==> config.mk <==
export PLATFORM = asap7
export DESIGN_NAME = uart_tx_periph
export DESIGN_NICKNAME = d
export VERILOG_FILES = /design/src/rtl/uart_pkg.sv /design/src/rtl/sync_fifo.sv /design/src/rtl/uart_tx_periph.sv
export SDC_FILE = /design/constraint.sdc
export NUM_CORES = 1
export LEC_CHECK = 0
export ABC_AREA = 1
export BUFFER_PORTS_ARGS = -buffer_cell BUFx2_ASAP7_75t_R
export CAP_MARGIN = 25
export CORE_ASPECT_RATIO = 1.1
export CORE_UTILIZATION = 50
export CORNER = BC
export DETAILED_ROUTE_END_ITERATION = 10
export PLACE_DENSITY = 0.78
export REMOVE_ABC_BUFFERS = 1
export SLEW_MARGIN = 25
export SYNTH_ARGS = -nofsm -noshare
export SYNTH_HDL_FRONTEND = slang
export SYNTH_SLANG_ARGS = --single-unit
==> constraint.sdc <==
# times in ps, capacitances in fF
create_clock -name clk -period 180 [get_ports clk]
set_clock_uncertainty 10 [all_clocks]
set_input_delay 27 -clock clk [delete_from_list [all_inputs] [get_ports clk]]
set_output_delay 27 -clock clk [all_outputs]
set_load 0.5 [all_outputs]
==> src/rtl/uart_pkg.sv <==
// Shared definitions for the UART transmit peripheral: register offsets,
// STATUS bit positions and the transmitter state encoding.
package uart_pkg;

    // Word offsets as decoded from address bits [3:2]
    localparam logic [1:0] OFF_TXDATA = 2'd0;
    localparam logic [1:0] OFF_STATUS = 2'd1;

    localparam int STAT_FULL     = 0;
    localparam int STAT_EMPTY    = 1;
    localparam int STAT_BUSY     = 2;
    localparam int STAT_OVERFLOW = 3;

    localparam int DATA_BITS = 8;

    typedef enum logic [1:0] {
        IDLE  = 2'd0,
        START = 2'd1,
        DATA  = 2'd2,
        STOP  = 2'd3
    } tx_state_t;

    function automatic logic [31:0] pack_status(
        input logic full,
        input logic empty,
        input logic busy,
        input logic overflow
    );
        logic [31:0] s;
        s                = '0;
        s[STAT_FULL]     = full;
        s[STAT_EMPTY]    = empty;
        s[STAT_BUSY]     = busy;
        s[STAT_OVERFLOW] = overflow;
        return s;
    endfunction

endpackage

==> src/rtl/sync_fifo.sv <==
// Single-clock FIFO with wrap-bit pointers and a registered read port;
// rd_data is updated only on an accepted pop and holds until the next one.
module sync_fifo #(
    parameter int WIDTH = 8,
    parameter int DEPTH = 8
) (
    input  logic             clk,
    input  logic             rst_n,
    input  logic             push,
    input  logic [WIDTH-1:0] wr_data,
    input  logic             pop,
    output logic [WIDTH-1:0] rd_data,
    output logic             full,
    output logic             empty
);

    localparam int ADDR_W = $clog2(DEPTH);

    logic [WIDTH-1:0]  mem [DEPTH];
    logic [ADDR_W:0]   wr_ptr_reg;
    logic [ADDR_W:0]   rd_ptr_reg;
    logic [WIDTH-1:0]  rd_data_reg;
    logic              do_push;
    logic              do_pop;

    // Extra MSB distinguishes full from empty when the index bits match
    assign full    = (wr_ptr_reg[ADDR_W] != rd_ptr_reg[ADDR_W]) &&
                     (wr_ptr_reg[ADDR_W-1:0] == rd_ptr_reg[ADDR_W-1:0]);
    assign empty   = (wr_ptr_reg == rd_ptr_reg);
    assign do_push = push && !full;
    assign do_pop  = pop && !empty;
    assign rd_data = rd_data_reg;

    always_ff @(posedge clk or negedge rst_n) begin
        if (!rst_n) begin
            wr_ptr_reg <= '0;
            rd_ptr_reg <= '0;
        end else begin
            if (do_push) begin
                wr_ptr_reg <= wr_ptr_reg + 1'b1;
            end
            if (do_pop) begin
                rd_ptr_reg <= rd_ptr_reg + 1'b1;
            end
        end
    end

    always_ff @(posedge clk) begin
        if (do_push) begin
            mem[wr_ptr_reg[ADDR_W-1:0]] <= wr_data;
        end
        if (do_pop) begin
            rd_data_reg <= mem[rd_ptr_reg[ADDR_W-1:0]];
        end
    end

endmodule

==> src/rtl/uart_tx_periph.sv <==
// Memory-mapped UART transmitter: TXDATA writes queue bytes into a FIFO,
// the serialiser sends 8N1 frames, STATUS reports queue and line state.
module uart_tx_periph
    import uart_pkg::*;
#(
    parameter int CLK_DIV    = 868,
    parameter int FIFO_DEPTH = 8
) (
    input  logic        clk,
    input  logic        rst_n,
    input  logic        w_avalid,
    output logic        w_aready,
    input  logic [31:0] w_addr,
    input  logic [31:0] w_data,
    output logic        w_bvalid,
    input  logic        w_bready,
    input  logic        r_avalid,
    output logic        r_aready,
    input  logic [31:0] r_addr,
    output logic        r_dvalid,
    output logic [31:0] r_data,
    input  logic        r_dready,
    output logic        txd
);

    localparam int                BAUD_W    = (CLK_DIV > 1) ? $clog2(CLK_DIV) : 1;
    localparam logic [BAUD_W-1:0] BAUD_LAST = BAUD_W'(CLK_DIV - 1);
    localparam logic [2:0]        BIT_LAST  = 3'(DATA_BITS - 1);

    logic                  w_bvalid_reg;
    logic                  r_dvalid_reg;
    logic [31:0]           r_data_reg;
    logic                  overflow_reg;

    tx_state_t             state_reg;
    logic [BAUD_W-1:0]     baud_cnt_reg;
    logic [2:0]            bit_cnt_reg;
    logic [DATA_BITS-1:0]  shift_reg;
    logic                  txd_reg;

    logic                  w_fire;
    logic                  r_fire;
    logic                  wr_txdata;
    logic                  rd_status;
    logic                  fifo_push;
    logic                  fifo_pop;
    logic                  fifo_full;
    logic                  fifo_empty;
    logic [DATA_BITS-1:0]  fifo_rd_data;
    logic                  busy;
    logic                  baud_done;
    logic [31:0]           status_word;
    logic                  unused_bits;

    assign w_aready = !w_bvalid_reg;
    assign w_bvalid = w_bvalid_reg;
    assign r_aready = !r_dvalid_reg;
    assign r_dvalid = r_dvalid_reg;
    assign r_data   = r_data_reg;
    assign txd      = txd_reg;

    assign w_fire    = w_avalid && w_aready;
    assign r_fire    = r_avalid && r_aready;
    assign wr_txdata = w_fire && (w_addr[3:2] == OFF_TXDATA);
    assign rd_status = r_fire && (r_addr[3:2] == OFF_STATUS);

    // Full is the pre-pop value, so a write racing a pop on a full FIFO is dropped
    assign fifo_push = wr_txdata && !fifo_full;
    assign fifo_pop  = (state_reg == IDLE) && !fifo_empty;

    assign busy        = (state_reg != IDLE);
    assign baud_done   = (baud_cnt_reg == BAUD_LAST);
    assign status_word = pack_status(fifo_full, fifo_empty, busy, overflow_reg);

    assign unused_bits = ^{w_addr[31:4], w_addr[1:0], w_data[31:8],
                           r_addr[31:4], r_addr[1:0]};

    sync_fifo #(
        .WIDTH (DATA_BITS),
        .DEPTH (FIFO_DEPTH)
    ) u_fifo (
        .clk     (clk),
        .rst_n   (rst_n),
        .push    (fifo_push),
        .wr_data (w_data[DATA_BITS-1:0]),
        .pop     (fifo_pop),
        .rd_data (fifo_rd_data),
        .full    (fifo_full),
        .empty   (fifo_empty)
    );

    always_ff @(posedge clk or negedge rst_n) begin
        if (!rst_n) begin
            w_bvalid_reg <= 1'b0;
        end else if (w_fire) begin
            w_bvalid_reg <= 1'b1;
        end else if (w_bready) begin
            w_bvalid_reg <= 1'b0;
        end
    end

    always_ff @(posedge clk or negedge rst_n) begin
        if (!rst_n) begin
            r_dvalid_reg <= 1'b0;
            r_data_reg   <= '0;
        end else if (r_fire) begin
            r_dvalid_reg <= 1'b1;
            r_data_reg   <= (r_addr[3:2] == OFF_STATUS) ? status_word : '0;
        end else if (r_dready) begin
            r_dvalid_reg <= 1'b0;
        end
    end

    // A dropped write in the same cycle as a STATUS read leaves overflow set
    always_ff @(posedge clk or negedge rst_n) begin
        if (!rst_n) begin
            overflow_reg <= 1'b0;
        end else if (wr_txdata && fifo_full) begin
            overflow_reg <= 1'b1;
        end else if (rd_status) begin
            overflow_reg <= 1'b0;
        end
    end

    // Popped byte lands in fifo_rd_data during START and is latched on DATA entry
    always_ff @(posedge clk or negedge rst_n) begin
        if (!rst_n) begin
            state_reg    <= IDLE;
            baud_cnt_reg <= '0;
            bit_cnt_reg  <= '0;
            shift_reg    <= '0;
            txd_reg      <= 1'b1;
        end else begin
            case (state_reg)
                IDLE: begin
                    baud_cnt_reg <= '0;
                    bit_cnt_reg  <= '0;
                    txd_reg      <= 1'b1;
                    if (!fifo_empty) begin
                        state_reg <= START;
                        txd_reg   <= 1'b0;
                    end
                end
                START: begin
                    if (baud_done) begin
                        baud_cnt_reg <= '0;
                        state_reg    <= DATA;
                        shift_reg    <= fifo_rd_data;
                        txd_reg      <= fifo_rd_data[0];
                    end else begin
                        baud_cnt_reg <= baud_cnt_reg + 1'b1;
                    end
                end
                DATA: begin
                    if (baud_done) begin
                        baud_cnt_reg <= '0;
                        if (bit_cnt_reg == BIT_LAST) begin
                            state_reg <= STOP;
                            txd_reg   <= 1'b1;
                        end else begin
                            bit_cnt_reg <= bit_cnt_reg + 1'b1;
                            shift_reg   <= shift_reg >> 1;
                            txd_reg     <= shift_reg[1];
                        end
                    end else begin
                        baud_cnt_reg <= baud_cnt_reg + 1'b1;
                    end
                end
                STOP: begin
                    if (baud_done) begin
                        baud_cnt_reg <= '0;
                        state_reg    <= IDLE;
                    end else begin
                        baud_cnt_reg <= baud_cnt_reg + 1'b1;
                    end
                end
                default: begin
                    state_reg <= IDLE;
                    txd_reg   <= 1'b1;
                end
            endcase
        end
    end

endmodule
==> asap7_excerpts/config.mk <==
# Excerpt of asap7/config.mk
# A value set with ?= is a default, which the design's own settings replace.
export DONT_USE_CELLS          = *x1p*_ASAP7* *xp*_ASAP7*
export DONT_USE_CELLS          += SDF* ICG*
export PLACE_DENSITY ?= 0.60
export MIN_ROUTING_LAYER       ?= M2
export MIN_CLK_ROUTING_LAYER   ?= M4
export MAX_ROUTING_LAYER       ?= M7
==> asap7_excerpts/tech.lef <==
# Excerpt of asap7/lef/asap7_tech_1x_201209.lef
LAYER M2
  TYPE ROUTING ;
  DIRECTION HORIZONTAL ;
  WIDTH 0.018 ;
  PITCH 0.045 0.036 ;
END M2
LAYER M3
  TYPE ROUTING ;
  DIRECTION VERTICAL ;
  PITCH 0.036 ;
  WIDTH 0.018 ;
END M3
LAYER M4
  TYPE ROUTING ;
  DIRECTION HORIZONTAL ;
  PITCH 0.048 ;
  WIDTH 0.024 ;
END M4
LAYER M5
  TYPE ROUTING ;
  DIRECTION VERTICAL ;
  PITCH 0.048 ;
  WIDTH 0.024 ;
END M5
LAYER M6
  TYPE ROUTING ;
  DIRECTION HORIZONTAL ;
  PITCH 0.064 ;
  WIDTH 0.032 ;
END M6
LAYER M7
  TYPE ROUTING ;
  DIRECTION VERTICAL ;
  PITCH 0.064 ;
  WIDTH 0.032 ;
  TYPE ROUTING ;
  DIRECTION VERTICAL ;
END M7
# Excerpt of asap7/lef/asap7sc7p5t_28_R_1x_220121a.lef
SITE asap7sc7p5t
  CLASS CORE ;
  SIZE 0.054 BY 0.270 ;
END asap7sc7p5t
==> asap7_excerpts/setRC.tcl <==
# Excerpt of asap7/setRC.tcl
# kohm/um and fF/um, for estimates until the routed wires are extracted.
set_layer_rc -layer M2 -resistance 4.62311E-02 -capacitance 1.84542E-01
set_layer_rc -layer M3 -resistance 3.63251E-02 -capacitance 1.53955E-01
set_layer_rc -layer M4 -resistance 2.03083E-02 -capacitance 1.89434E-01
set_layer_rc -layer M5 -resistance 1.93005E-02 -capacitance 1.71593E-01
set_layer_rc -layer M6 -resistance 1.18619E-02 -capacitance 1.76146E-01
set_layer_rc -layer M7 -resistance 1.25311E-02 -capacitance 1.47030E-01
set_wire_rc -signal -resistance 3.23151E-02 -capacitance 1.73323E-01
set_wire_rc -clock -resistance 5.13971E-02 -capacitance 1.44549E-01
==> asap7_excerpts/cells.lib <==
/* Excerpt of the cell library that the flow read, with its values unchanged. Cells: for some kinds
   of gate, the type with the most total area after synthesis of the first run. Some cells of the
   worst setup path after synthesis of the first run are included. Delay tables are given for some
   arcs of that path, cut to the rows and columns near its slews and loads. Units and nominal
   conditions, the same in each file, are given once. Other cells, attributes and tables are
   omitted. */
/* asap7/lib/NLDM/asap7sc7p5t_INVBUF_RVT_FF_nldm_220122.lib.gz */
library (asap7sc7p5t_INVBUF_RVT_FF_nldm_211120) {
  delay_model : table_lookup;
  capacitive_load_unit (1,ff);
  leakage_power_unit : "1pW";
  time_unit : "1ps";
  voltage_unit : "1V";
  nom_temperature : 0;
  nom_voltage : 0.77;
  operating_conditions (PVT_0P77V_0C) {
    process : 1;
    temperature : 0;
    voltage : 0.77;
  }
  lu_table_template (delay_template_7x7_x1) {
    variable_1 : input_net_transition;
    variable_2 : total_output_net_capacitance;
  }
  cell (BUFx2_ASAP7_75t_R) {
    area : 0.0729;
    pin (Y) {
      direction : output;
      function : "A";
      timing () {
        related_pin : "A";
        timing_sense : positive_unate;
        timing_type : combinational;
        cell_rise (delay_template_7x7_x1) {
          index_1 ("5, 10");
          index_2 ("2.88, 5.76, 11.52");
          values ( \
            "15.1458, 19.2469, 27.0069", \
            "16.6819, 20.7855, 28.5441" \
          );
        }
      }
    }
    pin (A) {
      direction : input;
      capacitance : 0.577042;
    }
  }
  cell (INVx1_ASAP7_75t_R) {
    area : 0.04374;
    leakage_power () {
      value : 32.6162;
    }
    pin (Y) {
      direction : output;
      function : "!A";
      timing () {
        related_pin : "A";
        timing_sense : negative_unate;
        timing_type : combinational;
        cell_fall (delay_template_7x7_x1) {
          index_1 ("20, 40, 80");
          index_2 ("5.76, 11.52");
          values ( \
            "21.2492, 34.4354", \
            "27.2499, 40.9069", \
            "35.6269, 53.035" \
          );
        }
      }
    }
    pin (A) {
      direction : input;
      capacitance : 0.683716;
    }
  }
}
/* asap7/lib/NLDM/asap7sc7p5t_OA_RVT_FF_nldm_211120.lib.gz */
library (asap7sc7p5t_OA_RVT_FF_nldm_211120) {
  cell (OAI21x1_ASAP7_75t_R) {
    area : 0.11664;
    leakage_power () {
      value : 91.5746;
    }
    pin (Y) {
      direction : output;
      function : "(!A1 * !A2) + (!B)";
    }
    pin (A1) {
      direction : input;
      capacitance : 1.23921;
    }
    pin (A2) {
      direction : input;
      capacitance : 1.07892;
    }
    pin (B) {
      direction : input;
      capacitance : 1.37889;
    }
  }
}
/* asap7/lib/NLDM/asap7sc7p5t_SIMPLE_RVT_FF_nldm_211120.lib.gz */
library (asap7sc7p5t_SIMPLE_RVT_FF_nldm_250407) {
  lu_table_template (delay_template_7x7) {
    variable_1 : input_net_transition;
    variable_2 : total_output_net_capacitance;
  }
  cell (AND3x1_ASAP7_75t_R) {
    area : 0.08748;
    pin (Y) {
      direction : output;
      function : "(A * B * C)";
      timing () {
        related_pin : "A";
        timing_sense : positive_unate;
        timing_type : combinational;
        cell_rise (delay_template_7x7) {
          index_1 ("20, 40, 80");
          index_2 ("0.72, 1.44");
          values ( \
            "19.8466, 22.4517", \
            "23.2598, 25.891", \
            "28.0943, 30.7526" \
          );
        }
      }
    }
    pin (A) {
      direction : input;
      capacitance : 0.653322;
    }
    pin (B) {
      direction : input;
      capacitance : 0.612447;
    }
    pin (C) {
      direction : input;
      capacitance : 0.645417;
    }
  }
  cell (NAND3x1_ASAP7_75t_R) {
    area : 0.16038;
    cell_leakage_power : 109.163;
    leakage_power () {
      value : 109.163;
    }
    pin (Y) {
      direction : output;
      function : "(!A) + (!B) + (!C)";
    }
    pin (A) {
      direction : input;
      capacitance : 1.42068;
    }
    pin (B) {
      direction : input;
      capacitance : 1.38196;
    }
    pin (C) {
      direction : input;
      capacitance : 1.33341;
    }
  }
  cell (NOR2x1_ASAP7_75t_R) {
    area : 0.08748;
    cell_leakage_power : 45.8729;
    leakage_power () {
      value : 45.8729;
    }
    pin (Y) {
      direction : output;
      function : "(!A * !B)";
    }
    pin (A) {
      direction : input;
      capacitance : 1.08944;
    }
    pin (B) {
      direction : input;
      capacitance : 1.10419;
    }
  }
}
/* asap7/lib/NLDM/asap7sc7p5t_SEQ_RVT_FF_nldm_220123.lib */
library (asap7sc7p5t_SEQ_RVT_FF_nldm_220123) {
  lu_table_template (delay_template_7x7) {
    variable_1 : input_net_transition;
    variable_2 : total_output_net_capacitance;
  }
  cell (DFFASRHQNx1_ASAP7_75t_R) {
    area : 0.37908;
    pin (QN) {
      direction : output;
      function : "IQN";
      timing () {
        related_pin : "CLK";
        timing_sense : non_unate;
        timing_type : rising_edge;
        cell_fall (delay_template_7x7) {
          index_1 ("5, 10");
          index_2 ("1.44, 2.88, 5.76, 11.52");
          values ( \
            "40.4407, 46.7566, 56.3899, 71.9257", \
            "41.9779, 48.2945, 57.9249, 73.4601" \
          );
        }
      }
    }
    pin (CLK) {
      direction : input;
      capacitance : 0.503152;
    }
    pin (D) {
      direction : input;
      capacitance : 0.623429;
    }
    pin (RESETN) {
      direction : input;
      capacitance : 0.802909;
    }
    pin (SETN) {
      direction : input;
      capacitance : 1.16446;
    }
    ff (IQN,IQNN) {
      clear : "!SETN";
      clocked_on : "CLK";
      next_state : "!D";
      preset : "!RESETN";
    }
  }
  cell (DFFHQNx1_ASAP7_75t_R) {
    area : 0.2916;
    leakage_power () {
      value : 150.698;
    }
    pin (QN) {
      direction : output;
      function : "IQN";
    }
    pin (CLK) {
      direction : input;
      capacitance : 0.52201;
    }
    pin (D) {
      direction : input;
      capacitance : 0.62135;
    }
    ff (IQN,IQNN) {
      clocked_on : "CLK";
      next_state : "!D";
    }
  }
}
# --- Word level (Yosys, flattened, before mapping) ---
# Memory sizes are Yosys's and may differ from the RTL's. A register that Yosys moved wholly into a read port is not among the register bits.
# Cells that the tools add are included.
word_totals:
  register_bits: 67
  ram_bits: 64
  in_bits: 102
  output_inout_bits: 37
  mem_count: 1
classes:
  n_addsub: 4
  eq_ne: 15
  mux: 29
  reduce_logical: 28
mem_list:
  columns: ["name", "words", "width", "rd", "rd_clocked_by_memory_dff", "wr", "line", "text"]
  rows:
  - ["u_fifo.mem", 8, 8, 1, 1, 1, "sync_fifo.sv:19", "logic [WIDTH-1:0] mem [DEPTH];"]
ops:
  columns: ["op", "count"]
  rows:
  - ["$mux W8", 3]
  - ["$pmux W10 S2", 1]
  - ["$pmux W8 S2", 1]
  - ["$mux W1", 12]
  - ["$ne A2 B2 Y1 const B", 6]
  - ["$reduce_bool A2 Y1", 6]
  - ["$add A10 B1 Y10 const B", 1]
  - ["$eq A10 B10 Y1 const B", 1]
  - ["$logic_and A1 B1 Y1", 10]
  - ["$mux W10", 1]
  - ["$mux W2", 5]
  - ["$add A4 B1 Y4 const B", 2]
  - ["$pmux W2 S4", 1]
  - ["$mux W3", 2]
  - ["$pmux W3 S2", 1]
  - ["$reduce_and A3 Y1", 2]
  - ["$reduce_and A5 Y1", 1]
  - ["$eq A2 B1 Y1 const B", 2]
  - ["$eq A2 B2 Y1 const B", 2]
  - ["$eq A4 B4 Y1", 1]
  - ["$logic_not A1 Y1", 4]
  - ["$logic_not A2 Y1", 2]
  - ["$mux W4", 1]
  - ["$reduce_and A4 Y1", 1]
  - ["7 further kinds", 7]

# --- Longest topological paths before layout ---
# Gate-level depths: netlist of the first run.
logic_depth:
  word_depth: 7
  depth_mapped: 10
  mapped_depth_nobuf: 9

# --- Modules after synthesis ---
# A second synthesis of the first run with hierarchy kept.
hier_totals:
  hier_cells: 821
  area_unflattened_um2: 107.090
modules_own_cells:
  columns: ["module", "instances", "cells_each", "area_per_inst_um2", "seq_area_each_um2"]
  rows:
  - ["sync_fifo", 1, 602, 78.426, 24.028]
  - ["uart_tx_periph", 1, 219, 28.664, 11.372]

# --- Worst setup path after synthesis of the first run ---
# No wires, ideal clock.
synth_timing:
  kind: "reg-to-reg"
  from: "register u_fifo.wr_ptr_reg[2]"
  to: "memory u_fifo.mem[4][0]"
  setup_time_ps: 9.5
  arrival_ps: 188.6
  slack_ps: -28.1
  stages_incl_launch_ff: 7
  synth_period_minus_slack_ps: 208.1
  path_cell_list: "DFFASRHQNx1 INVx1 AND3x1 BUFx2 INVx1 OAI21x1 NAND2x2"
synth_between:
  elab_chain_len: 7
synth_lines:
  columns: ["item", "line", "text"]
  rows:
  - ["start: declaration", "sync_fifo.sv:20", "logic [ADDR_W:0] wr_ptr_reg;"]
  - ["start signal: assignment", "sync_fifo.sv:40", "wr_ptr_reg <= wr_ptr_reg + 1'b1;"]
  - ["$eq A3 B3 Y1", "sync_fifo.sv:28", "(wr_ptr_reg[ADDR_W-1:0] == rd_ptr_reg[ADDR_W-1:0]);"]
  - ["$logic_and A1 B1 Y1", "sync_fifo.sv:27", "assign full = (wr_ptr_reg[ADDR_W] != rd_ptr_reg[ADDR_W]) &&"]
  - ["$logic_not A1 Y1", "sync_fifo.sv:30, uart_tx_periph.sv:68", null]
  - ["$logic_and A1 B1 Y1", "uart_tx_periph.sv:68", "assign fifo_push = wr_txdata && !fifo_full;"]
  - ["$logic_and A1 B1 Y1", "sync_fifo.sv:30", "assign do_push = push && !full;"]
  - ["$mux W1", "sync_fifo.sv:49", "if (do_push) begin"]
  - ["$mux W1 (not written as such)", "sync_fifo.sv:50", "mem[wr_ptr_reg[ADDR_W-1:0]] <= wr_data;"]
  - ["end: declaration", "sync_fifo.sv:19", null]
# Parallel ways exist; a longest one is shown, timed or not.

# --- Worst setup path in the final report of the first run ---
layout_timing:
  from: "register u_fifo.rd_ptr_reg[0]"
  to: "memory u_fifo.mem[4][2]"
layout_between:
  elab_chain_len: 7
layout_lines:
  columns: ["item", "line", "text"]
  rows:
  - ["start: declaration", "sync_fifo.sv:21", "logic [ADDR_W:0] rd_ptr_reg;"]
  - ["start signal: assignment", "sync_fifo.sv:43", "rd_ptr_reg <= rd_ptr_reg + 1'b1;"]
  - ["$eq A3 B3 Y1 *", "sync_fifo.sv:28", null]
  - ["$logic_and A1 B1 Y1 *", "sync_fifo.sv:27", null]
  - ["$logic_not A1 Y1 *", "sync_fifo.sv:30, uart_tx_periph.sv:68", null]
  - ["$logic_and A1 B1 Y1", "uart_tx_periph.sv:68", null]
  - ["$logic_and A1 B1 Y1 *", "sync_fifo.sv:30", null]
  - ["$mux W1 *", "sync_fifo.sv:49", null]
  - ["$mux W1 (not written as such) *", "sync_fifo.sv:50", null]
# Mark *: on every way between the ends. The rest lies on a longest branch, timed or not.

# --- The excerpt's cells in the synthesized netlist of the first run ---
synth_cell_usage:
  columns: ["cell", "count", "area_um2"]
  rows:
  - ["DFFHQNx1", 72, 20.995]
  - ["DFFASRHQNx1", 38, 14.405]
  - ["OAI21x1", 96, 11.197]
  - ["NAND3x1", 63, 10.104]
  - ["INVx1", 115, 5.030]
  - ["NOR2x1", 47, 4.112]
  - ["BUFx2", 46, 3.353]
  - ["AND3x1", 29, 2.537]
  - ["other types (29)", 304, 35.998]
  - ["total", 810, 107.732]

# --- Worst setup path after synthesis of the first run, arc by arc ---
# No wires, ideal clock.
synth_path_start:
  kind: "reg-to-reg"
  launch_clock_arrival_ps: 0.0
synth_path_arcs:
  columns: ["cell", "arc", "edges", "input_slew_ps", "fanout", "load_fF", "arc_delay_ps", "out_arrival_ps"]
  rows:
  - ["DFFASRHQNx1", "CLK -> QN", "rise -> fall", 0.0, 6, 4.85, 51.8, 51.8]
  - ["INVx1", "A -> Y", "fall -> rise", 36.2, 5, 3.70, 22.9, 74.7]
  - ["AND3x1", "A -> Y", "rise -> rise", 29.8, 1, 0.58, 21.0, 95.7]
  - ["BUFx2", "A -> Y", "rise -> rise", 8.8, 9, 11.35, 27.9, 123.7]
  - ["INVx1", "A -> Y", "rise -> fall", 36.3, 8, 9.80, 35.7, 159.3]
  - ["OAI21x1", "A1 -> Y", "fall -> rise", 52.7, 1, 2.10, 22.5, 181.8]
  - ["NAND2x2", "A -> Y", "rise -> fall", 27.6, 1, 0.62, 6.8, 188.6]
synth_capture:
  arrival_ps: 188.6
  required_ps: 160.5
  slack_ps: -28.1

==> results summary, run 1 <==
The detailed-placement wirelength estimate is 1357 um. The final critical delay including setup and external delays came out at ~200 ps. The synthesized netlist devotes between 30 and 40% of its cell area to simple gates. Relative to the synthesized area, the layout overhead comes to 18.61%. The number of global-route vias before repair is approximately 6500. The final reports fail on negative setup slack. In the finished design, the share of the clock period the worst path needs comes to 110.7%.

Dividing the detail-routed wire length by the instance count gives between 1.5 and 2 um. The critical path class is reg2reg. Setup repair after global routing could not meet its margin everywhere. For this design the ratio of total power to cell area is ~29000 nW/um2. The number of maximum-capacitance constraint violations came out at 0. The relative slew slack came out at about four fifths. The register with the most flip-flops in the layout has between 60 and 70 of them.

The routability-driven placement congestion ratio came out at ~0.55. Setup violations remaining at the end of the flow were counted as 82. The library cell contributing the largest single delay on the critical path is DFFASRHQNx1_ASAP7_75t_R.

For this configuration, the core starts out at a cell density of 51.14%. The critical path goes through XOR2x2 -> NOR3x1 -> AOI21x1 -> BUFx6f -> BUFx12f -> NAND3x1 -> NAND2x2. The number of clock sinks seen by CTS is 110.

A synthesized cell averages roughly 0.13 um2. The number of instances in the synthesized netlist is 810. The first-pass GRT wire length is ~3000 um.

The net count of the finished layout came out at about 1100. At the worst endpoint, the arrival time is between 200 and 250 ps. After synthesis the netlist holds a flip-flop and latch count of 110. The number of CTS-inserted buffers came out at 9.

The length of the first detailed-routing pass in iterations came out at 4. The largest net degree at the start of global routing is 22. The horizontal die dimension came out at approximately 16 um. The category of the worst setup path launch point is a flop.

The biggest fanout along the worst timing path is 13. For the worst setup path, the data required time is between 200 and 250 ps. The final-report hold violation count is 0. The fraction of the yosys area taken by sequential cells came out at about a third. The xor and xnor fraction of the mapped netlist area is 1.827%. For the worst-skew pair, the clock arrives at the later sink with an insertion delay of about 52 ps. The overall routed net length came out at ~1900 um.

The number of slew-limit violations in the final report is 0. The post-detailed-route DRC marker count came out at 0. The fill cell instance count of the final layout is 1011. Summed over all cells, the static leakage comes to 87.53 nW.

By area, the combinational part of the netlist is dominated by simple AND/OR/NAND/NOR gates. CTS placed an instance of BUFx4_ASAP7_75t_R at the clock tree root. IR analysis of the VDD net gives a maximum drop of about 8 mV.

Summing over every cut layer, the via total after detailed routing is roughly 6800. The run finished, with violations left. In this run the cell area of the synthesized design comes to 107.7 um2. The delay of the slowest cell on the worst path came out at approximately 50 ps. approximately 140 I/O pins were placed. The repair_antennas step left the layout with diodes totalling 0. The number of standard cells in the layout, taps in and fillers out is between 1000 and 1500. The worst setup path is captured at a flop. The share of post-route cells with drive strength above 1 is 31.92%. The instance count after placement with tap cells included came out at 1043. The residual overflow from global routing is 0.

The number of I/O port buffers is 26. The die outline area came out at ~280 um2. The number of buffers on the longest clock path is 2. The per-cell via count in the routed design came out at just over 6. The first-iteration detailed-routing DRC count came out at 115.

The number of H-tree branching levels came out at 3. The adder-cell share of the synthesized area is 0%. Based on the critical path, the design can be clocked at up to ~5000 MHz. The worst path setup slack after routing is -19.19 ps. The vertical die dimension is between 15 and 20 um.

The synthesized netlist devotes about 15% of its cell area to compound gates. TritonCTS built the clock tree. The kind of path behind the tightest hold check is in2reg.

The warning count from the yosys run came out at 1. The post-CTS clock slew at the launch and capture registers of the worst setup and hold paths is 23 ps. After synthesis, the netlist uses 37 different library cells. The overall fraction of global-route tracks in use came out at under 10%. For the pin with the worst max-slew slack, the measured transition is about 59 ps. The core outline area is ~210 um2. The number of cell rows is 56. The worst setup slack after placement came out at -19.48 ps. The setup TNS is -1165 ps. The number of nets with antenna violations after detailed routing is 0.
-- cells by family (layout without fill, tap and decap cells) --
| family | Yosys count | count (layout) |
|---|---|---|
| buffers and inverters | 199 | 315 |
| and+or+nand+nor | 350 | 350 |
| other | 2 | 66 |
| AOI/OAI and AO/OA | 137 | 137 |
| xor gates and xnor gates | 12 | 12 |
| DFF | 110 | 110 |
-- area by class of cell --
cell class / instances / area (um2) / area share [%]
Clock buffer: 12 / 1.516 / 1.187
Clock inverter: 3 / 0.2187 / 0.1712
Inverter: 120 / 5.424 / 4.245
Multi-Input combinational cell: 499 / 59.60 / 46.65
Sequential cell: 110 / 35.40 / 27.70
Tap cell: 112 / 3.266 / 2.556
Tie cell: 66 / 2.887 / 2.259
Timing Repair Buffer: 180 / 19.46 / 15.23
-- power breakdown --
part           switching, W  leakage, nW  internal, W  total, W
clock network      0.000307         1.40     0.000221  0.000528
registers          0.000163         15.7      0.00127   0.00143
logic              0.000971         70.4     0.000720   0.00169
total               0.00144         87.5      0.00221   0.00365
-- worst max-delay path, delay by kind of cell (launching register included) --
kind                   cells  cell delay (ps)
AO/OA/AOI/OAI              1               16
XOR/XNOR                   1               30
buffers and inverters      2               39
flip-flops                 1               50
AND/OR/NAND/NOR            3               37
-- per-stage QoR --
stage / hold WS (ps) / area, um2 / power [W] / utilization [%]
2_1_floorplan: -8.792 / 102.2 / 0.002710 / -
3_3_place_gp: 21.44 / 119.5 / 0.003084 / 56.72
3_5_place_dp: 21.41 / 119.5 / 0.003105 / 56.72
4_1_cts: 0.4679 / 124.7 / 0.003637 / 59.20
5_1_grt: 1.462 / 127.8 / 0.003764 / 60.66
6_report: 1.923 / 127.8 / 0.003650 / 60.66
-- cells in the final DEF, fill, tap and decap left out, types with 2 or more instances in the layout --
cell type,count
INVx1_ASAP7_75t_R,111
NAND2x1_ASAP7_75t_R,103
OAI21x1_ASAP7_75t_R,96
BUFx3_ASAP7_75t_R,91
DFFHQNx1_ASAP7_75t_R,72
NAND2x2_ASAP7_75t_R,67
NAND3x1_ASAP7_75t_R,61
NOR2x1_ASAP7_75t_R,47
BUFx2_ASAP7_75t_R,44
DFFASRHQNx1_ASAP7_75t_R,38
TIEHIx1_ASAP7_75t_R,38
BUFx6f_ASAP7_75t_R,34
AND3x1_ASAP7_75t_R,29
TIELOx1_ASAP7_75t_R,28
AO21x1_ASAP7_75t_R,17
AND2x2_ASAP7_75t_R,15
NAND3x2_ASAP7_75t_R,10
AOI21x1_ASAP7_75t_R,9
BUFx4_ASAP7_75t_R,9
AOI211x1_ASAP7_75t_R,8
BUFx12f_ASAP7_75t_R,8
INVx2_ASAP7_75t_R,7
XOR2x2_ASAP7_75t_R,6
NOR2x2_ASAP7_75t_R,5
INVx3_ASAP7_75t_R,4
OR3x1_ASAP7_75t_R,3
OR4x1_ASAP7_75t_R,3
XNOR2x2_ASAP7_75t_R,3
XOR2x1_ASAP7_75t_R,3
NOR3x1_ASAP7_75t_R,2
AND2x4_ASAP7_75t_R,2
OA21x2_ASAP7_75t_R,2
AO22x1_ASAP7_75t_R,2
AO32x1_ASAP7_75t_R,2
BUFx24_ASAP7_75t_R,2
BUFx16f_ASAP7_75t_R,2
-- routing by layer --
layer	GRT usage (%)	wire length, um	up-vias	part of all wire, %
M7	0	0	-	0
M6	0	0	0	0
M5	2.412	61	0	3.3
M4	1.353	144	68	7.7
M3	17.90	1004	291	54
M2	18.46	661	3690	35
M1	-	-	2770	-
-- synthesized netlist by cell type, drive strengths merged --
cell type	count	area share [%]
NAND2	170	17
INV	120	5.0
TIEHI	1	0.041
AO22	2	0.24
AND3	29	2.4
XOR2	9	1.4
NOR3	2	0.30
OAI22	1	0.14
DFFHQN	72	19
BUF	79	7.7
AND2	17	1.4
OR2	1	0.081
OAI21	96	10
NOR2	52	4.5
AO32	2	0.22
TIELO	1	0.041
AO21	17	1.4
AND4	1	0.095
OR4	4	0.38
DFFASRHQN	38	13
AOI211	8	1.3
XNOR2	3	0.45
OA21	2	0.19
NAND3	71	12
AOI21	9	0.97
OR3	3	0.24
-- worst paths after layout --
path | from | to | slack (ps) | cells after the start
min in group asynchronous | rst_n | baud_cnt_reg[4]$_DFF_PN0_ | 10 | 5
hold reg to reg | shift_reg[1]$_DFFE_PN0P_ | shift_reg[1]$_DFFE_PN0P_ | 28 | 1
hold / removal | r_addr[3] | r_data[2]$_DFFE_PN0P_ | 2 | 4
setup / recovery | u_fifo.rd_ptr_reg[0]$_DFFE_PN0P_ | u_fifo.mem[4][2]$_DFFE_PP_ | -19 | 7
max in group asynchronous | rst_n | txd$_DFFE_PN1P_ | 121 | 5
setup reg to reg | u_fifo.rd_ptr_reg[0]$_DFFE_PN0P_ | u_fifo.mem[4][2]$_DFFE_PP_ | -19 | 7
-- timing repair --
item,CTS,global route
pin swaps,12,26
cloned,3,3
gates resized for setup,22,18
endpoints found under the hold margin,48,1
hold buffers,15,1
setup endpoints to repair,90,97
setup buffers,6,16
Power figures use the tool's default switching activity.
==> inputs of run 2 (changes only) <==
clock period = 160 ps   (was 180 ps; I/O delays follow)
==> run 2 against run 1 <==
Compared with the run above:
- the run still ends with negative setup slack unresolved
- flip-flop and latch count unchanged
- non-clock buffer count rose by 17
- sequential share of layout area down 0.35 points
- setup slack got worse by 19 ps
- largest power group unchanged
- highest routed layer unchanged
==> results summary, run 2 (synthesis results as in run 1) <==
Static timing analysis puts the maximum clock frequency at just over 5000 MHz. The worst endpoint data arrival time came out at 232 ps. The biggest fanout along the worst timing path is 10. The data required time of the worst path came out at ~190 ps. In the routed layout, each cell is associated on average with a via count of roughly 6.2. The core outline area came out at about 210 um2.

The first-pass GRT wire length came out at 3256 um. The length of the first detailed-routing pass in iterations is 3. By startpoint and endpoint, the worst setup path is classified as reg2reg. CTS placed an instance of BUFx4_ASAP7_75t_R at the clock tree root.

The worst setup path is captured at a flop. The number of flip-flops in the largest register is 64. The net count of the finished layout is 1105. The number of global-route vias before repair came out at between 6000 and 7000. At the later pin of the worst-skew pair, clock insertion delay measures ~53 ps. The routed length on M2 came out at approximately 690 um. The sum of M3 wire segment lengths after detailed routing is 1111 um. The detailed-placement wirelength estimate is between 1000 and 1500 um. The number of maximum-capacitance constraint violations is 0. The initial core utilization is roughly 50%. The number of cell rows is 56. TritonCTS built the clock tree.

The antenna diode count is 0. Detailed routing placed a total of 137 um of wire on M4. For this design the static power due to leakage is between 80 and 90 nW. Prior to clock tree synthesis, the placed netlist has a worst setup slack of -41.64 ps. The worst IR drop on VDD is 9.097 mV. The number of I/O pins is between 100 and 150. The number of clock sinks seen by CTS is 110. The routability-driven placement congestion ratio is roughly 0.55.

The setup TNS came out at -3073 ps. Counting the buffers created by CTS gives 9. Measured on the finished design, the core utilization comes to between 60% and 70%. The post-CTS clock slew at the launch and capture registers of the worst setup and hold paths came out at 26 ps.

The transition time at the pin with the least slew margin came out at just under 70 ps. The horizontal die dimension is roughly 16 um. The number of nets with antenna violations after detailed routing is 0. The vertical die dimension is around 17 um. The final reports fail on negative setup slack. The library cells used most frequently in the layout, excluding fill and tap cells, are INVx1_ASAP7_75t_R, NAND2x1_ASAP7_75t_R, BUFx3_ASAP7_75t_R, OAI21x1_ASAP7_75t_R, DFFHQNx1_ASAP7_75t_R. The flow ran to the end, but the final reports show violations. Setup repair after global routing could not meet its margin everywhere.

The number of slew-limit violations in the final report is 0. The final routed wire length divided by cell count is ~1.8 um. The power density of the placed cells came out at 32190 nW/um2. The relative slew slack is about four fifths.

The worst path uses 123.9% of the clock period. The finished cells cover approximately 130 um2. The first-iteration detailed-routing DRC count came out at 93. The smallest clock period supported by the final layout is computed as about 200 ps. The final-report hold violation count is 0. The share of post-route cells with drive strength above 1 is 34.03%. The total setup violations reported at the end of the flow is just over 100.

In this run the cell area measured after placement is between 100 and 150 um2. The worst hold path belongs to the class in2reg. The overall routed net length came out at between 2000 and 2500 um. Entering global routing, the biggest net connects 21 pins. The final route contains 6961 vias. The worst path setup slack after routing came out at -38.21 ps. The total power of the final layout is approximately 0.0042 W. The fill cell instance count of the final layout came out at roughly 1000.

The most common cell after layout, fill and taps aside is INVx1_ASAP7_75t_R. The number of H-tree branching levels is 3. The die covers 278.2 um2. The clock passes through at most 2 buffers. STA classifies the critical path startpoint as a flop. Buffers placed on the I/O ports in this run total 26. The area added between synthesis and finish is 20.14%. The post-detailed-route DRC marker count is 0. The overall fraction of global-route tracks in use is approximately 9.0%. Summed over all layers, the global routing overflow is 0.
[run 2: cell count changes in the layout (fill, tap and decap cells not counted), sizes merged]
cell and delta:
CKINVDC +1, BUF +16, INV +1
[run 2: layout make-up]
cell class	count	area, um2	share of cell area (%)
sequential	110	35.40	27.35
inverter	120	5.424	4.191
tie	66	2.887	2.230
tap	112	3.266	2.523
multi-input combinational	499	60.36	46.64
clock inverter	5	0.6998	0.5407
timing repair buffer	197	20.00	15.46
clock buffer	11	1.385	1.070
[run 2: through the flow]
step	hold slack, ps	instances
2_1_floorplan	-11.79	795
3_3_place_gp	21.94	1062
3_5_place_dp	22.26	1062
4_1_cts	0.4230	1115
5_1_grt	1.274	1120
6_report	3.132	1120
[run 2: worst paths after layout]
path	depth (start not counted)	start	end	slack [ps]
min in group asynchronous	5	rst_n	baud_cnt_reg[9]$_DFF_PN0_	6
setup / recovery	8	u_fifo.rd_ptr_reg[2]$_DFFE_PN0P_	u_fifo.mem[4][5]$_DFFE_PP_	-38
max in group asynchronous	5	rst_n	txd$_DFFE_PN1P_	90
hold reg to reg	1	shift_reg[1]$_DFFE_PN0P_	shift_reg[1]$_DFFE_PN0P_	29
setup reg to reg	8	u_fifo.rd_ptr_reg[2]$_DFFE_PN0P_	u_fifo.mem[4][5]$_DFFE_PP_	-38
hold / removal	3	w_data[1]	u_fifo.mem[3][1]$_DFFE_PP_	3
[run 2: metal layers]
metal | GRT usage, % | part of all wire [%]
M2 | 19.01 | 35
M3 | 20.43 | 55
M4 | 1.437 | 6.8
M5 | 2.470 | 3.0
M6 | 0 | 0
M7 | 0 | 0
[run 2: critical path, stage by stage, from the launching register on]
cell                     delay, ps
DFFASRHQNx1_ASAP7_75t_R         53
XOR2x1_ASAP7_75t_R              26
NOR2x2_ASAP7_75t_R              11
NAND2x2_ASAP7_75t_R              8
OAI21x1_ASAP7_75t_R             14
BUFx6f_ASAP7_75t_R              20
BUFx6f_ASAP7_75t_R              19
OAI21x1_ASAP7_75t_R             11
NAND2x2_ASAP7_75t_R             10
[run 2: timing repair]
action,in CTS,in global routing
gates resized for setup,45,12
endpoints found under the setup margin,103,107
cloned,5,0
hold buffers,23,0
endpoints found under the hold margin,78,0
setup buffers,12,7
pin swaps,22,23
[run 2: power breakdown]
group	internal, W	switching [W]
logic	0.000824	0.00111
registers	0.00143	0.000174
clock network	0.000246	0.000380
==> inputs of run 3 (changes only) <==
ABC_AREA = 0   (was 1)
CORE_UTILIZATION = 45   (was 50)
PLACE_DENSITY = 0.73   (was 0.78)
==> run 3 against run 2 <==
Compared with the run above:
- the flow finishes with violations (negative hold slack, negative setup slack)
- combinational power is 26% lower
- cell count is 18% lower
- critical path depth is 2 lower
- synthesized cell count is 19% lower
- clock power is 2% higher
- flip-flop and latch count stayed put
- global-route usage is 0.51 points higher
- register-to-register slack worse by 2 ps
- first-iteration DRC count is 49% higher
- maximum frequency is 0.94% lower
- via count is 5.5% lower
- largest power group is now registers
==> results summary, run 3 <==
The number of CTS-inserted buffers is 9. In the layout the commonest cells are INVx1_ASAP7_75t_R, BUFx3_ASAP7_75t_R, DFFHQNx1_ASAP7_75t_R, AO21x1_ASAP7_75t_R, BUFx2_ASAP7_75t_R. The insertion delay to the later sink of the worst-skew pair is 52 ps. The vertical die dimension is 16.45 um.

The run finished, with violations left. The number of vias in the routed layout came out at 6577. Following the worst setup path forward leads to its endpoint at u_fifo.wr_ptr_reg[1]$_DFFE_PN0P_. The fill cell instance count of the final layout came out at approximately 930.

The cell count of the worst reg-to-reg path came out at 6. The worst IR drop on VDD came out at ~11 mV. DFFHQNx1_ASAP7_75t_R takes more of the synthesized area than any other cell. The biggest fanout along the worst timing path is 6. The number of H-tree branching levels is 3.

For this run, the register share of the synthesized area comes to 41.45%. The kind of path behind the tightest hold check is in2reg. STA classifies the critical path endpoint as a flop. The number of antenna diodes in the final layout is 0.

The post-synthesis sequential element count is 110. The critical path class is reg2reg. After the first detailed-routing iteration, the DRC count stood at 139.

The number of nets with antenna violations after detailed routing is 0. The number of buffers on the longest clock path is 2. In this run the critical register-to-register path is launched from u_fifo.rd_ptr_reg[3]$_DFFE_PN0P_. The share of post-route cells with drive strength above 1 came out at a little under two fifths. The overall routed net length came out at ~2000 um. In the post-synthesis netlist, the biggest area contributors are DFFHQNx1_ASAP7_75t_R, DFFASRHQNx1_ASAP7_75t_R, BUFx2_ASAP7_75t_R, INVx1_ASAP7_75t_R, AND4x1_ASAP7_75t_R.

The number of flip-flops in the largest register is 64. The worst endpoint data arrival time came out at roughly 230 ps. Ranked by instance count, the synthesized netlist is headed by INVx1_ASAP7_75t_R, DFFHQNx1_ASAP7_75t_R, BUFx2_ASAP7_75t_R, AO21x1_ASAP7_75t_R, AND4x1_ASAP7_75t_R.

The largest net degree at the start of global routing came out at 35. The worst hold slack across all endpoints is -1.048 ps. The number of global-route vias before repair was 6051. The area added between synthesis and finish came out at 21.30%. In the synthesized netlist the dominant register cell turns out to be DFFHQNx1_ASAP7_75t_R. The post-CTS clock slew at the launch and capture registers of the worst setup and hold paths came out at roughly 25 ps.

The final-report hold violation count is 2. The overall fraction of global-route tracks in use is a little under a tenth. Among all cell types in the netlist, the one instantiated most often is INVx1_ASAP7_75t_R. On the worst path, the slowest cell contributes a delay of 48 ps. The warning count from the yosys run is 1. The number of slew-limit violations in the final report is 0. The detailed-placement wirelength estimate came out at 1305 um. The number of maximum-capacitance constraint violations came out at 0. Counting flops with an async set or reset pin after synthesis yields a share of between 30% and 40%. The startpoint of the most critical setup path is u_fifo.rd_ptr_reg[3]$_DFFE_PN0P_. The synthesized netlist contains 41 unique library cells. The final routed wire length divided by cell count is ~2.1 um. The residual overflow from global routing is 0.

The initial utilization of the core area, before any placement, comes to approximately 46%. The standard cell area after detailed placement came out at approximately 94 um2. Across all register-to-register paths, the minimum setup slack is -40 ps. The final period utilization is 125.1%. The net count of the finished layout is 914. At the pin with the least slew margin, the transition time is between 60 and 70 ps. The final critical delay including setup and external delays is 200.1 ps. The first TritonRoute pass finished after 4 iterations. The mapped netlist covers ~85 um2. The worst register-to-register path ends at u_fifo.wr_ptr_reg[1]$_DFFE_PN0P_. The tree is rooted in a BUFx4_ASAP7_75t_R. Counting every instance in the synthesized netlist gives ~660. The category of the worst setup path launch point is a flop.

The congestion estimate from routability-driven global placement came to slightly below 0.6. Walking the worst path, the cells encountered are BUFx3 -> XOR2x2 -> AND4x2 -> BUFx6f -> OR3x1 -> XNOR2x2. The first global-routing pass estimated between 2000 and 3000 um of wire.

Setup repair after global routing could not meet its margin everywhere. The total setup violations reported at the end of the flow is approximately 110. The library cell used most frequently in the layout, excluding fill and tap cells, is INVx1_ASAP7_75t_R. The horizontal die dimension is between 15 and 20 um. The worst setup slack after placement is -42.74 ps.

Counting every sink on the clock net gives 110. The synthesized area per cell came out at roughly 0.13 um2. The top cell type by area accounts for about a quarter of the synthesized area. The core region is roughly 190 um2. The relative slew slack is 80.87%.

The static leakage came out at between 70 and 80 nW. Dividing the detail-routed via count by the number of cells gives roughly 7.1. The data required time of the worst path came out at 188 ps.

The worst path setup slack after routing is -40.10 ps. The die outline area came out at around 250 um2. The number of cell rows is between 50 and 60.

The number of I/O port buffers came out at 26. The clock tree from TritonCTS is done. For this design the ratio of total power to cell area is about 35000 nW/um2. For this design the top-level I/O count stands at 139. The achievable clock frequency is 4998 MHz. The post-route standard cell area excluding fillers is roughly 100 um2. The library cell contributing the largest single delay on the critical path is DFFASRHQNx1_ASAP7_75t_R. The checks that failed: negative hold slack, negative setup slack. The post-detailed-route DRC marker count came out at 0.
[run 3: logic make-up (layout without fill, tap and decap cells)]
group | Yosys count | count (layout) | share of synthesized area (%)
other | 2 | 66 | 0.1024
adder cells (fa/ha/maj) | 1 | 1 | 0.1536
buffers and inverters | 180 | 274 | 12.34
AND/OR/NAND/NOR | 196 | 198 | 22.77
AO/OA/AOI/OAI | 148 | 148 | 19.38
XOR/XNOR | 20 | 20 | 3.807
flip-flops | 110 | 110 | 41.45
[run 3: per-layer routing]
layer | wire, um | GRT usage, %
M7 | 0 | 0
M6 | 0 | 0
M2 | 654 | 20.15
M4 | 193 | 1.830
M5 | 82 | 3.274
M3 | 1012 | 20.79
[run 3: worst min path at each step]
stage | cells past startpoint | to | from
global placement | 1 | w_bvalid$_DFFE_PN0P_ | rst_n
CTS | 4 | u_fifo.mem[4][6]$_DFFE_PP_ | w_data[6]
detailed placement | 1 | baud_cnt_reg[7]$_DFF_PN0_ | rst_n
floorplan | 0 | txd$_DFFE_PN1P_ | rst_n
global route | 4 | r_data[1]$_DFFE_PN0P_ | r_addr[3]
finish | 4 | r_data[1]$_DFFE_PN0P_ | r_addr[3]
[run 3: stage by stage]
stage / hold WS, ps / util [%] / power (W) / setup TNS, ps / std cells
2_1_floorplan: -11.79 / - / 0.002438 / -21410 / 643
3_3_place_gp: 23.82 / 50.46 / 0.002734 / -3397 / 847
3_5_place_dp: 23.98 / 50.46 / 0.002753 / -3604 / 847
4_1_cts: 2.894 / 54.76 / 0.003530 / -3205 / 915
5_1_grt: 0.7021 / 55.40 / 0.003673 / -3727 / 923
6_report: -1.048 / 55.40 / 0.003586 / -3326 / 923
[run 3: final cells by class]
type	count	area [um2]	area share, %
Clock buffer	11	1.473	1.421
Timing Repair Buffer	156	15.40	14.86
Multi-Input combinational cell	367	40.14	38.74
Tie cell	66	2.887	2.786
Inverter	102	4.534	4.377
Clock inverter	5	0.6853	0.6614
Tap cell	106	3.091	2.983
Sequential cell	110	35.40	34.17
[run 3: repair_timing]
action,in CTS,in global routing
setup endpoints to repair,109,112
resized for setup,43,14
gates cloned,8,0
pin swaps,55,31
hold endpoints to repair,73,0
setup buffers,20,9
hold buffers,25,0
[run 3: report_power, final]
part           internal (W)  total (W)  switching [W]
clock              0.000258   0.000636       0.000378
sequential          0.00137    0.00152       0.000146
combinational      0.000726    0.00143       0.000705
[run 3: worst max-delay path, delay by kind of cell, from the launching register on]
family | cells | cell delay (ps)
flops | 1 | 48
xor+xnor | 2 | 45
buf+inv | 2 | 35
simple gates | 2 | 49
